**config.mk**
```make
export PLATFORM = asap7
export DESIGN_NAME = operand_shifter_flat
export DESIGN_NICKNAME = d
export VERILOG_FILES = /design/src/rtl/operand_shifter_if.sv /design/src/rtl/operand_shifter.sv /design/src/flat_wrapper.sv
export SDC_FILE = /design/constraint.sdc
export NUM_CORES = 1
export LEC_CHECK = 0
export BUFFER_PORTS_ARGS = -buffer_cell BUFx2_ASAP7_75t_R
export CAP_MARGIN = 30
export CORE_MARGIN = 0.75
export CORE_UTILIZATION = 25
export CORNER = TC
export DETAILED_ROUTE_END_ITERATION = 8
export HOLD_SLACK_MARGIN = 15.0
export PLACE_DENSITY = 0.51
export SYNTH_ARGS = -nofsm -noshare
export SYNTH_HDL_FRONTEND = slang
export SYNTH_SLANG_ARGS = --single-unit
```
**constraint.sdc**
```tcl
# times in ps, capacitances in fF
create_clock -name clk -period 328 [get_ports clk]
set_input_delay 65.6 -clock clk [delete_from_list [all_inputs] [get_ports clk]]
set_output_delay 65.6 -clock clk [all_outputs]
set_load 10 [all_outputs]
```
**src/rtl/operand_shifter_if.sv**
```systemverilog
// Operand shifter bus: operand load/shift commands in,
// shifted operand registers and accumulator controls out.
interface operand_shifter_if #(
    parameter int WIDTH = 8
);
    localparam int MW = 2 * WIDTH - 1;
    localparam int CW = $clog2(WIDTH) + 1;

    logic             load;
    logic             en;
    logic [WIDTH-1:0] multiplicand;
    logic [WIDTH-1:0] multiplier;
    logic [MW-1:0]    shifted_multiplicand;
    logic [WIDTH-1:0] shifted_multiplier;
    logic             mult_lsb;
    logic             zflag;
    logic [CW-1:0]    shift_count;

    modport master (
        output load,
        output en,
        output multiplicand,
        output multiplier,
        input  shifted_multiplicand,
        input  shifted_multiplier,
        input  mult_lsb,
        input  zflag,
        input  shift_count
    );

    modport slave (
        input  load,
        input  en,
        input  multiplicand,
        input  multiplier,
        output shifted_multiplicand,
        output shifted_multiplier,
        output mult_lsb,
        output zflag,
        output shift_count
    );
endinterface

```
**src/rtl/operand_shifter.sv**
```systemverilog
// Operand shift unit for the shift-and-add multiplier:
// left-shifting multiplicand, right-shifting multiplier.
module operand_shifter #(
    parameter int WIDTH = 8
) (
    input  logic              clk,
    input  logic              rst,
    operand_shifter_if.slave  bus
);
    localparam int MW = 2 * WIDTH - 1;
    localparam int CW = $clog2(WIDTH) + 1;
    localparam logic [CW-1:0] CNT_MAX = CW'(WIDTH);

    logic [MW-1:0]    md_q;
    logic [WIDTH-1:0] mr_q;
    logic [CW-1:0]    cnt_q;

    // Operand registers: load beats shift, shift beats hold.
    // The multiplicand is zero-extended so the product bits
    // it walks into are already clear.
    always_ff @(posedge clk or posedge rst) begin
        if (rst) begin
            md_q  <= '0;
            mr_q  <= '0;
            cnt_q <= '0;
        end else if (bus.load) begin
            md_q  <= {{(WIDTH-1){1'b0}}, bus.multiplicand};
            mr_q  <= bus.multiplier;
            cnt_q <= '0;
        end else if (bus.en) begin
            md_q  <= md_q << 1;
            mr_q  <= mr_q >> 1;
            if (cnt_q != CNT_MAX) begin
                cnt_q <= cnt_q + 1'b1;
            end
        end
    end

    // Accumulator controls come straight off the multiplier register.
    assign bus.shifted_multiplicand = md_q;
    assign bus.shifted_multiplier   = mr_q;
    assign bus.shift_count          = cnt_q;
    assign bus.mult_lsb             = mr_q[0];
    assign bus.zflag                = (mr_q == '0);
endmodule

```
**src/flat_wrapper.sv**
```systemverilog
// flat-port wrapper written by rule: the top's interface ports become plain ports
module operand_shifter_flat 
#(
    parameter int WIDTH = 8
)
  (clk, rst, bus_load, bus_en, bus_multiplicand, bus_multiplier, bus_shifted_multiplicand, bus_shifted_multiplier, bus_mult_lsb, bus_zflag, bus_shift_count);
  operand_shifter_if #(.WIDTH(WIDTH)) bus_i ();
  input  logic clk;
  input  logic rst;
  input wire logic [$bits(bus_i.load)-1:0] bus_load;
  input wire logic [$bits(bus_i.en)-1:0] bus_en;
  input wire logic [$bits(bus_i.multiplicand)-1:0] bus_multiplicand;
  input wire logic [$bits(bus_i.multiplier)-1:0] bus_multiplier;
  output wire logic [$bits(bus_i.shifted_multiplicand)-1:0] bus_shifted_multiplicand;
  output wire logic [$bits(bus_i.shifted_multiplier)-1:0] bus_shifted_multiplier;
  output wire logic [$bits(bus_i.mult_lsb)-1:0] bus_mult_lsb;
  output wire logic [$bits(bus_i.zflag)-1:0] bus_zflag;
  output wire logic [$bits(bus_i.shift_count)-1:0] bus_shift_count;
  assign bus_i.load = bus_load;
  assign bus_i.en = bus_en;
  assign bus_i.multiplicand = bus_multiplicand;
  assign bus_i.multiplier = bus_multiplier;
  assign bus_shifted_multiplicand = bus_i.shifted_multiplicand;
  assign bus_shifted_multiplier = bus_i.shifted_multiplier;
  assign bus_mult_lsb = bus_i.mult_lsb;
  assign bus_zflag = bus_i.zflag;
  assign bus_shift_count = bus_i.shift_count;
  operand_shifter #(.WIDTH(WIDTH)) u_core (.clk(clk), .rst(rst), .bus(bus_i));
endmodule
```
; Yosys cells after proc, flatten, opt, wreduce, memory -nomap -nowiden
; Index checks and enable logic that the tools add are counted.
[totals]
reg_bits = 27
inputBits = 20
[op_classes]
reduce_logical = 4
muxes = 7
add_sub_neg = 1
eq_ne = 1
[ops]
columns = operator, count
row1 = $mux 15, 2
row2 = $mux 8, 2
row3 = $mux 4, 3
row4 = $logic_not 8->1, 1
row5 = $add 4x1->4 const B, 1
row6 = $ne 4x4->1 const B, 1
row7 = $reduce_bool 2->1, 2
row8 = $reduce_and 2->1, 1

; Depth between registers and ports, before layout
; Gate-level depths: netlist of run 1.
[depth]
word_depth = 4
depth_mapped = 4
ltp_nobuf = 3

; Least setup slack after synthesis of run 1
; OpenSTA, ideal clock, no wires.
[synth_timing]
path_type = reg2out
from = reg u_core.mr_q[5], in the netlist u_core.bus.shifted_multiplier[5]
to = out bus_zflag
slack_ps = 91.1
arrival_ps = 171.3
path_stages_with_launch = 3
path_cell_list = DFFASRHQNx1 AND4x1 AND5x1
[synth_via]
elab_chain_len = 1
[synth_lines]
columns = item, line
row1 = from (decl), operand_shifter.sv:15  ; logic [WIDTH-1:0] mr_q;
row2 = from (signal assigned), operand_shifter.sv:28  ; mr_q <= bus.multiplier;
row3 = from (signal assigned), operand_shifter.sv:32  ; mr_q <= mr_q >> 1;
row4 = $logic_not 8->1, operand_shifter.sv:44  ; assign bus.zflag = (mr_q == '0);
row5 = to (decl), flat_wrapper.sv:17  ; output wire logic [$bits(bus_i.zflag)-1:0] bus_zflag;
; Every way passes these cells.

; Final worst setup path of run 1
; Same ends and word-level chain as after synthesis.

==> results.tsv, run 1 <==
metric	value	unit
top_reg_cell synth	DFFASRHQNx1	
final setup violation count	0	
first-pass GRT wire length	668	um
final number of hold-violating endpoints	0	
die area	112	um2
crit-path cells	AND4x1 > AND5x1 > BUFx2	
largest net degree at the start of global routing	28	
mapped cell area	20.7	um2
vias in the first global route	1490	
slew margin rel.	74.5	%
Detail Route Antenna Nets	0	
via count	1514	
Synth top cells by count	DFFASRHQNx1 (27), INVx1 (27), NAND2x1 (22), OA211x2 (22), AO21x2 (14)	
FF+latch count, synth	27	
fraction of registers with async set/reset	100	%
Max-Cap Viols	0	
Initial Util	25.6	%
Die Ht	10.6	um
pwr dens	8090	mW/mm2
part of the Yosys area used for sequential elements	49.5	%
max-slew violation count	0	
Hold-fix buffers, CTS	0	
Tcrit/Tclk final	93.5	%
top post-synthesis cells by area	DFFASRHQNx1 (49%), OA211x2 (12%), NAND2x1 (9.3%)	
Yosys Warn Count	1	
clk_skew	1.80	ps
Setup Fix Bufs, Post-CTS	0	
routed len/inst	1.45	um
CP delay by family, top	simple AND/OR/NAND/NOR gates	
Post-Route Setup TNS	0	ps
Skew-Pair Late Insertion Delay	50	ps
standard-cell rows	33	
WS Path Type	reg2out	
Ports	49	
Worst-Margin Slew	81.5	ps
Global Route Usage Sum	4.60	%
nets@finish	237	
total gr overflow	0	
Vias/cell	5.37	
CP max stage delay	75	ps
Placed Cells	278	
post-layout instance count excluding filler cells	282	
IO buf count	48	
cell taking the most area after synthesis	DFFASRHQNx1	
Buf+Inv Stages, Crit Path	1	
startpoint class of the critical path	flip-flop	
RSZ-0062 raised after global routing	false	
Antenna diodes	0	
total wire length	409	um
total CTS buffers	3	
cell count after synthesis	144	
top achievable clock speed	3260	MHz
hpwl dp	302	um
CTS Buffer Depth	2	
kind of end point of the critical path	output port	
maximum VDD drop	1.88	mV
Core Footprint	80.8	um2
root cell of the clock tree	BUFx2	
Hold Crit Class	in2reg	
clock sinks	27	
Syn-to-layout area delta	29.7	%
Worst EP arrival	241	ps
Detailed Routing Iterations Pass 1	4	
htree depth	1	
critical-path maximum fanout	3	
CP max-delay cell	DFFASRHQNx1	
Resize count post-CTS	0	
post-synth top area share	49.5	%
Yosys cell types	22	
leakage dissipation	16.4	nW
GP Congestion	0.496	
fraction of layout cells with a size suffix above 1	44.9	%
Initial DRC Count	36	
worst path required time	262	ps
Die Wd	10.6	um
Avg Inst Size Synth	0.144	um2
Residual DRC	0	
CTS tree	built	
clk slew on worst S/H paths	49	ps
status	complete, no violations	
min Tclk post-route	307	ps
-- per-layer routing --
layer  wire length, um  track usage, %
M2                 172            10.3
M3                 186            8.84
M5                  15            1.44
M7                   0               0
M4                  35            2.00
M6                   0               0
-- power by group --
part	internal [mW]	switching, mW	total, mW
combinational	0.0261	0.0531	0.0792
sequential	0.0794	0.00671	0.0861
clock	0.0223	0.0293	0.0516
-- path summary, 6_finish.rpt --
kind / from / depth (start not counted) / slack, ps / end
worst max register to register: u_core.bus.shift_count[2] / 3 / 143 / u_core.bus.shift_count[3]
min in group asynchronous: rst / 3 / 34 / u_core.bus.shifted_multiplicand[14]
worst min-delay path: bus_multiplicand[7] / 2 / 22 / u_core.bus.shifted_multiplicand[7]
worst max-delay path: u_core.bus.shifted_multiplier[5] / 3 / 21 / bus_zflag
max in group asynchronous: rst / 3 / 262 / u_core.bus.shifted_multiplicand[4]
worst min register to register: u_core.bus.shift_count[2] / 1 / 70 / u_core.bus.shift_count[2]
-- area by class of cell --
class / count / area (um2)
flip-flops and latches: 27 / 10.2
fillers: 437 / 54.0
inverters: 30 / 1.36
clock buffers: 4 / 0.423
well taps: 66 / 1.92
multi-input cells: 76 / 7.86
tie cells: 27 / 1.18
repair buffers: 52 / 3.85
-- metrics by stage --
stage	cell area (um2)	total power, mW	worst slack [ps]	hold slack (ps)	util, %
4_1_cts	26.8	0.219	19.5	21.6	33.2
3_5_place_dp	26.4	0.169	84.1	74.2	32.7
5_1_grt	26.8	0.226	12.3	18.0	33.2
2_1_floorplan	21.8	0.154	91.1	67.5	-
3_3_place_gp	26.4	0.168	86.3	73.2	32.7
6_report	26.8	0.217	21.4	22.2	33.2
-- sequential cells by signal, indices dropped and copies added, names as in the netlist --
name / flops
u_core.bus.shifted_multiplicand: 15
u_core.bus.shifted_multiplier: 8
u_core.bus.shift_count: 4
-- kinds of logic (layout without fill, tap and decap cells) --
kind of cell	after synthesis	count (layout)	share of synthesized area (%)
AND/OR/NAND/NOR	33	33	14.4
AO/OA/AOI/OAI	43	43	23.6
flip-flops	27	27	49.5
buffers and inverters	40	86	12.3
other	1	27	0.211
-- worst register-to-register path: stages (launching register included) --
cell and delay [ps]:
DFFASRHQNx1 90, NOR2x1 25, AND5x1 44, AO21x2 18
-- placed cells by master (no fill, tap or decap), drive strengths merged, types with 2 or more instances in the layout --
cell type,netlist,layout
BUF,10,56
DFFASRHQN,27,27
NAND2,22,22
NOR2,5,5
AND5,2,2
OA211,22,22
INV,30,30
AO21,16,16
TIEHI,1,27
AO22,2,2
No activity file was read; power rests on OpenSTA's default activity.
==> run 2, diff against run 1 <==
--- a/config.mk
+++ b/config.mk
@@ -7,12 +7,14 @@
 export LEC_CHECK = 0
 export BUFFER_PORTS_ARGS = -buffer_cell BUFx2_ASAP7_75t_R
 export CAP_MARGIN = 30
+export CELL_PAD_IN_SITES_DETAIL_PLACEMENT = 1
+export CELL_PAD_IN_SITES_GLOBAL_PLACEMENT = 1
 export CORE_MARGIN = 0.75
 export CORE_UTILIZATION = 25
 export CORNER = TC
 export DETAILED_ROUTE_END_ITERATION = 8
 export HOLD_SLACK_MARGIN = 15.0
-export PLACE_DENSITY = 0.51
+export PLACE_DENSITY = 0.6
 export SYNTH_ARGS = -nofsm -noshare
 export SYNTH_HDL_FRONTEND = slang
 export SYNTH_SLANG_ARGS = --single-unit
==> constraint.sdc (replaced) <==
# times in ps, capacitances in fF
create_clock -name clk -period 328 [get_ports clk]
set_input_delay 16.4 -clock clk [delete_from_list [all_inputs] [get_ports clk]]
set_output_delay 16.4 -clock clk [all_outputs]
set_load 10 [all_outputs]
==> results.tsv, run 2 (synthesis gave the netlist of run 1 again) <==
metric	value	unit	change
status	complete, no violations		
Hold WS	15.1	ps	-7.07 ps
root cell of the clock tree	BUFx2		
vias in the first global route	1790		+20%
Detailed Routing Iterations Pass 1	3		-1
GR Util M3	11.0	%	+2.2 points
M2 Usage GRT	12.1	%	+1.8 points
CTS Buffer Depth	2		unchanged
critical-path maximum fanout	3		unchanged
total CTS buffers	3		unchanged
Antenna diodes	0		unchanged
routed len/inst	1.42	um	-2.0%
leakage dissipation	19.5	nW	+19%
GRT busiest layer	M2		
Residual DRC	0		unchanged
IO buf count	48		unchanged
Post-Route Setup TNS	0	ps	unchanged
CTS tree	built		
max-slew violation count	0		unchanged
final number of hold-violating endpoints	0		unchanged
Die Ht	10.6	um	unchanged
Skew-Pair Late Insertion Delay	54	ps	+3 ps
final setup violation count	0		unchanged
via count	1707		+13%
largest net degree at the start of global routing	28		unchanged
Placed Cells	276		-0.72%
kind of end point of the critical path	output port		
die area	112	um2	unchanged
total wire length	466	um	+14%
Final Util	37.3	%	+4.1 points
worst path required time	312	ps	+49 ps
Max-Cap Viols	0		unchanged
slew margin rel.	27.5	%	-47 points
min Tclk post-route	264	ps	-42.4 ps
nets@finish	283		+19%
fraction of layout cells with a size suffix above 1	54.6	%	+9.7 points
top achievable clock speed	3790	MHz	+16%
Worst EP arrival	248	ps	+7 ps
Tcrit/Tclk final	80.5	%	-13 points
clk_skew	7.03	ps	+5.23 ps
clock sinks	27		unchanged
total gr overflow	0		unchanged
htree depth	1		unchanged
Ports	49		unchanged
most common cell after layout, fill and taps aside	BUFx2		
post-layout instance count excluding filler cells	328		+16%
hpwl dp	322	um	+6.7%
first-pass GRT wire length	772	um	+16%
Core Footprint	80.8	um2	unchanged
Initial DRC Count	20		-44%
Die Wd	10.6	um	unchanged
maximum VDD drop	2.09	mV	+11%
most frequent cells in the layout	BUFx2 (99), INVx1 (27), DFFASRHQNx1 (27), TIEHIx1 (27)		
Setup Fix Bufs, Post-CTS	0		unchanged
Worst-Margin Slew	232	ps	+150 ps
startpoint class of the critical path	flip-flop		
Initial Util	25.6	%	unchanged
Detail Route Antenna Nets	0		unchanged
WS Path Type	reg2out		
max reg flops	15		unchanged
Hold Crit Class	in2async		
Resize count post-CTS	0		unchanged
Global Route Usage Sum	5.34	%	+0.74 points
clk slew on worst S/H paths	50	ps	about the same
Syn-to-layout area delta	45.7	%	
standard-cell rows	33		unchanged
grt M4 use	1.71	%	-0.29 points
Vias/cell	5.20		-3.1%
pwr dens	7640	mW/mm2	-5.6%
RSZ-0062 raised after global routing	false		
GP Congestion	0.500		+0.77%
==> run 2: cell type report <==
class / instances / area [um2]
timing repair buffer: 98 / 7.17
tie: 27 / 1.18
fill: 551 / 50.7
tap: 66 / 1.92
inverter: 30 / 1.36
clock buffer: 4 / 0.423
multi-input combinational: 76 / 7.86
sequential: 27 / 10.2
==> run 2: worst paths after layout <==
kind	endpoint	depth (start not counted)	slack, ps	start
max	bus_zflag	3	64	u_core.bus.shifted_multiplier[3]
min	u_core.bus.shifted_multiplier[0]	2	15	rst
max reg2reg	u_core.bus.shift_count[3]	3	144	u_core.bus.shift_count[2]
min reg2reg	u_core.bus.shift_count[2]	1	71	u_core.bus.shift_count[2]
max in group asynchronous	u_core.bus.shifted_multiplicand[7]	2	271	rst
min in group clk	u_core.bus.shift_count[3]	3	21	bus_load
==> run 2: timing repair <==
item | 4_1_cts | 5_1_grt
hold endpoints to repair | 16 | 0
setup endpoints to repair | 0 | 0
hold buffers | 48 | 0
==> run 2: worst max-delay path, cell delays in order (launching register included) <==
cell and delay [ps]:
DFFASRHQNx1 77, AND4x1 36, AND5x1 42, BUFx2 39
==> run 2: per-stage QoR <==
| stage | setup slack [ps] | power (mW) | area (um2) |
|---|---|---|---|
| global route | 55.6 | 0.239 | 30.2 |
| finish | 63.8 | 0.230 | 30.2 |
| floorplan | 126 | 0.154 | 21.8 |
| CTS | 62.1 | 0.232 | 30.2 |
| global placement | 115 | 0.168 | 26.2 |
| detailed placement | 115 | 0.168 | 26.2 |
==> run 2: report_power, final <==
| part | switching, mW | internal, mW |
|---|---|---|
| Combinational | 0.0558 | 0.0350 |
| Clock | 0.0306 | 0.0223 |
| Sequential | 0.00713 | 0.0794 |
| Total | 0.0935 | 0.137 |
==> run 2: layer usage <==
metal / routed length, um / share of wire (%) / vias to the layer above
M3: 221 / 47 / 71
M4: 30 / 6.4 / 25
M6: 0 / 0 / 0
M5: 12 / 2.6 / 0
M1: - / - / 679
M2: 201 / 43 / 932
M7: 0 / 0 / -
==> run 3, diff against run 2 <==
--- a/config.mk
+++ b/config.mk
@@ -5,6 +5,7 @@
 export SDC_FILE = /design/constraint.sdc
 export NUM_CORES = 1
 export LEC_CHECK = 0
+export ABC_AREA = 1
 export BUFFER_PORTS_ARGS = -buffer_cell BUFx2_ASAP7_75t_R
 export CAP_MARGIN = 30
 export CELL_PAD_IN_SITES_DETAIL_PLACEMENT = 1
==> constraint.sdc (replaced) <==
# times in ps, capacitances in fF
create_clock -name clk -period 264 [get_ports clk]
set_input_delay 13.2 -clock clk [delete_from_list [all_inputs] [get_ports clk]]
set_output_delay 13.2 -clock clk [all_outputs]
set_load 10 [all_outputs]
==> results.tsv, run 3 <==
metric	value	unit	change
Worst-Margin Slew	68.1	ps	-164 ps
worst r2r dst	u_core.bus.shift_count[1]		
total power	265	uW	+15%
Antenna diodes	0		unchanged
worst r2r path cells	6		+3
routed len/inst	1.48	um	+4.1%
fraction of layout cells with a size suffix above 1	48.6	%	-6.0 points
R2R setup slack	17	ps	-126 ps
pwr dens	8820	mW/mm2	+16%
via count	1674		-1.9%
die area	111	um2	-0.92%
placed instance area	26.4	um2	+0.78%
maximum VDD drop	2.43	mV	+16%
vias in the first global route	1744		-2.6%
root cell of the clock tree	BUFx2		
Synth top cells by count	INVx1 (28), DFFASRHQNx1 (27), AO221x1 (14)		
IO buf count	48		unchanged
startpoint class of the critical path	flip-flop		
total CTS buffers	3		unchanged
post-layout instance count excluding filler cells	317		-3.4%
Resize count post-CTS	0		unchanged
worst path required time	305	ps	-7 ps
Initial DRC Count	47		+140%
clk_skew	5.89	ps	-1.14 ps
clk slew on worst S/H paths	48	ps	-3 ps
critical-path maximum fanout	6		+3
Placed Cells	269		-2.5%
most numerous cell in the Yosys netlist	INVx1		
Crit Reg-Reg Startpoint	u_core.bus.shift_count[0]		
most common cell after layout, fill and taps aside	BUFx2		
cell taking the most area after synthesis	DFFASRHQNx1		
most frequent cells in the layout	BUFx2 (95), INVx1 (28), DFFASRHQNx1 (27), TIEHIx1 (27), AO221x1 (14)		
part of the Yosys area used for sequential elements	50.0	%	+0.53 points
Switching Share	41.2	%	+0.54 points
Hold EP	u_core.bus.shifted_multiplicand[8]		
final instance area	30.1	um2	-0.29%
Die Wd	10.5	um	-0.46%
FF+latch count, synth	27		unchanged
top_reg_cell synth	DFFASRHQNx1		
Residual DRC	0		unchanged
Global Route Usage Sum	5.40	%	+0.057 points
mapped cell area	20.5	um2	-1.1%
status	complete, no violations		
fraction of registers with async set/reset	100	%	unchanged
post-synth top area share	50.0	%	+0.53 points
CTS tree	built		
Flop pwr share	37.3	%	-0.3 points
leakage dissipation	19.7	nW	+0.97%
max-slew violation count	0		unchanged
Core Footprint	80.4	um2	-0.60%
htree depth	1		unchanged
Comb power frac	38.4	%	-1.0 points
total wire length	469	um	+0.64%
top post-synthesis cells by area	DFFASRHQNx1 (50%), AO221x1 (10%), INVx1 (6.0%)		
slew margin rel.	78.7	%	+51 points
clock sinks	27		unchanged
Switch Pwr	109	uW	+17%
kind of end point of the critical path	flip-flop		
Yosys Warn Count	1		unchanged
final number of hold-violating endpoints	0		unchanged
largest net degree at the start of global routing	19		-32%
Hold Crit Class	in2reg		
nets@finish	272		-3.9%
Setup Fix Bufs, Post-CTS	0		unchanged
hold path start	bus_en		
WS Path Type	reg2reg		
max reg flops	15		unchanged
Tcrit/Tclk final	93.5	%	
Worst EP arrival	287	ps	+40 ps
Initial Util	25.5	%	-0.12 points
min Tclk post-route	247	ps	
Yosys cell types	25		+14%
Clk pwr share	24.2	%	+1.2 points
cell count after synthesis	133		-7.6%
Skew-Pair Late Insertion Delay	52	ps	about the same
first-pass GRT wire length	766	um	-0.78%
Post-Route Setup TNS	0	ps	unchanged
Syn-to-layout area delta	46.9	%	
standard-cell rows	33		unchanged
Ports	49		unchanged
Avg Inst Size Synth	0.154	um2	+7.1%
hpwl dp	328	um	+1.9%
final setup violation count	0		unchanged
top achievable clock speed	4050	MHz	
Detailed Routing Iterations Pass 1	4		+1
Die Ht	10.5	um	-0.46%
hold path depth	4		
RSZ-0062 raised after global routing	false		
Detail Route Antenna Nets	0		unchanged
GP Congestion	0.505		+0.98%
Vias/cell	5.28		+1.5%
total gr overflow	0		unchanged
Int Power	156	uW	+14%
CTS Buffer Depth	2		unchanged
Max-Cap Viols	0		unchanged
[run 3: logic make-up (layout without fill, tap and decap cells)]
family | count (synthesis) | count (layout) | share of synthesized area, %
AND/OR/NAND/NOR | 32 | 32 | 17.0
other | 1 | 27 | 0.214
AO/OA/AOI/OAI | 33 | 33 | 21.2
flip-flops | 27 | 27 | 50.0
buffers and inverters | 40 | 132 | 11.7
[run 3: area by class of cell]
class | instances | area, um2
Tap cell | 66 | 1.92
Multi-Input combinational cell | 65 | 7.80
Sequential cell | 27 | 10.2
Clock buffer | 4 | 0.423
Tie cell | 27 | 1.18
Fill cell | 520 | 50.3
Inverter | 33 | 1.53
Timing Repair Buffer | 95 | 6.97
[run 3: how the worst max path moves through the flow]
| stage | start | to | slack [ps] | cells after the start |
|---|---|---|---|---|
| 3_5_place_dp | u_core.bus.shift_count[0] | u_core.bus.shift_count[1] | 49 | 4 |
| 5_1_grt | u_core.bus.shift_count[0] | u_core.bus.shift_count[1] | 9 | 6 |
| 4_1_cts | u_core.bus.shift_count[0] | u_core.bus.shift_count[1] | 17 | 6 |
| 2_1_floorplan | u_core.bus.shift_count[1] | u_core.bus.shift_count[3] | 39 | 5 |
| 6_report | u_core.bus.shift_count[0] | u_core.bus.shift_count[1] | 17 | 6 |
| 3_3_place_gp | u_core.bus.shift_count[0] | u_core.bus.shift_count[1] | 51 | 4 |
[run 3: critical path, cell delays in order (launching register included)]
cell,delay [ps]
DFFASRHQNx1,94
NAND2x1,45
INVx1,14
OR4x1,33
BUFx2,21
OAI21x1,7
BUFx2,21
[run 3: per-layer routing]
layer	wire length, um	up-vias	track usage [%]
M3	232	76	11.3
M1	-	647	-
M7	0	-	0
M5	20	0	1.94
M2	191	924	11.7
M4	25	27	1.32
M6	0	0	0
[run 3: power groups by stage]
stage / logic [mW] / registers [mW] / clock network [mW]
2_1_floorplan: 0.0742 / 0.101 / 0
3_3_place_gp: 0.0913 / 0.102 / 0
3_5_place_dp: 0.0914 / 0.102 / 0
4_1_cts: 0.103 / 0.0991 / 0.0663
5_1_grt: 0.106 / 0.0996 / 0.0689
6_report: 0.102 / 0.0990 / 0.0642
[run 3: repair_timing]
action / CTS / global route
hold endpoints to repair: 40 / 0
hold buffers: 44 / 0
endpoints found under the setup margin: 0 / 0
[run 3: per-stage QoR]
step,hold slack (ps),setup slack [ps],util [%]
6_report,16.8,17.3,37.4
3_5_place_dp,38.8,48.6,32.9
3_3_place_gp,38.9,50.6,32.9
4_1_cts,16.3,17.2,37.4
5_1_grt,17.3,9.17,37.4
2_1_floorplan,21.7,38.6,-
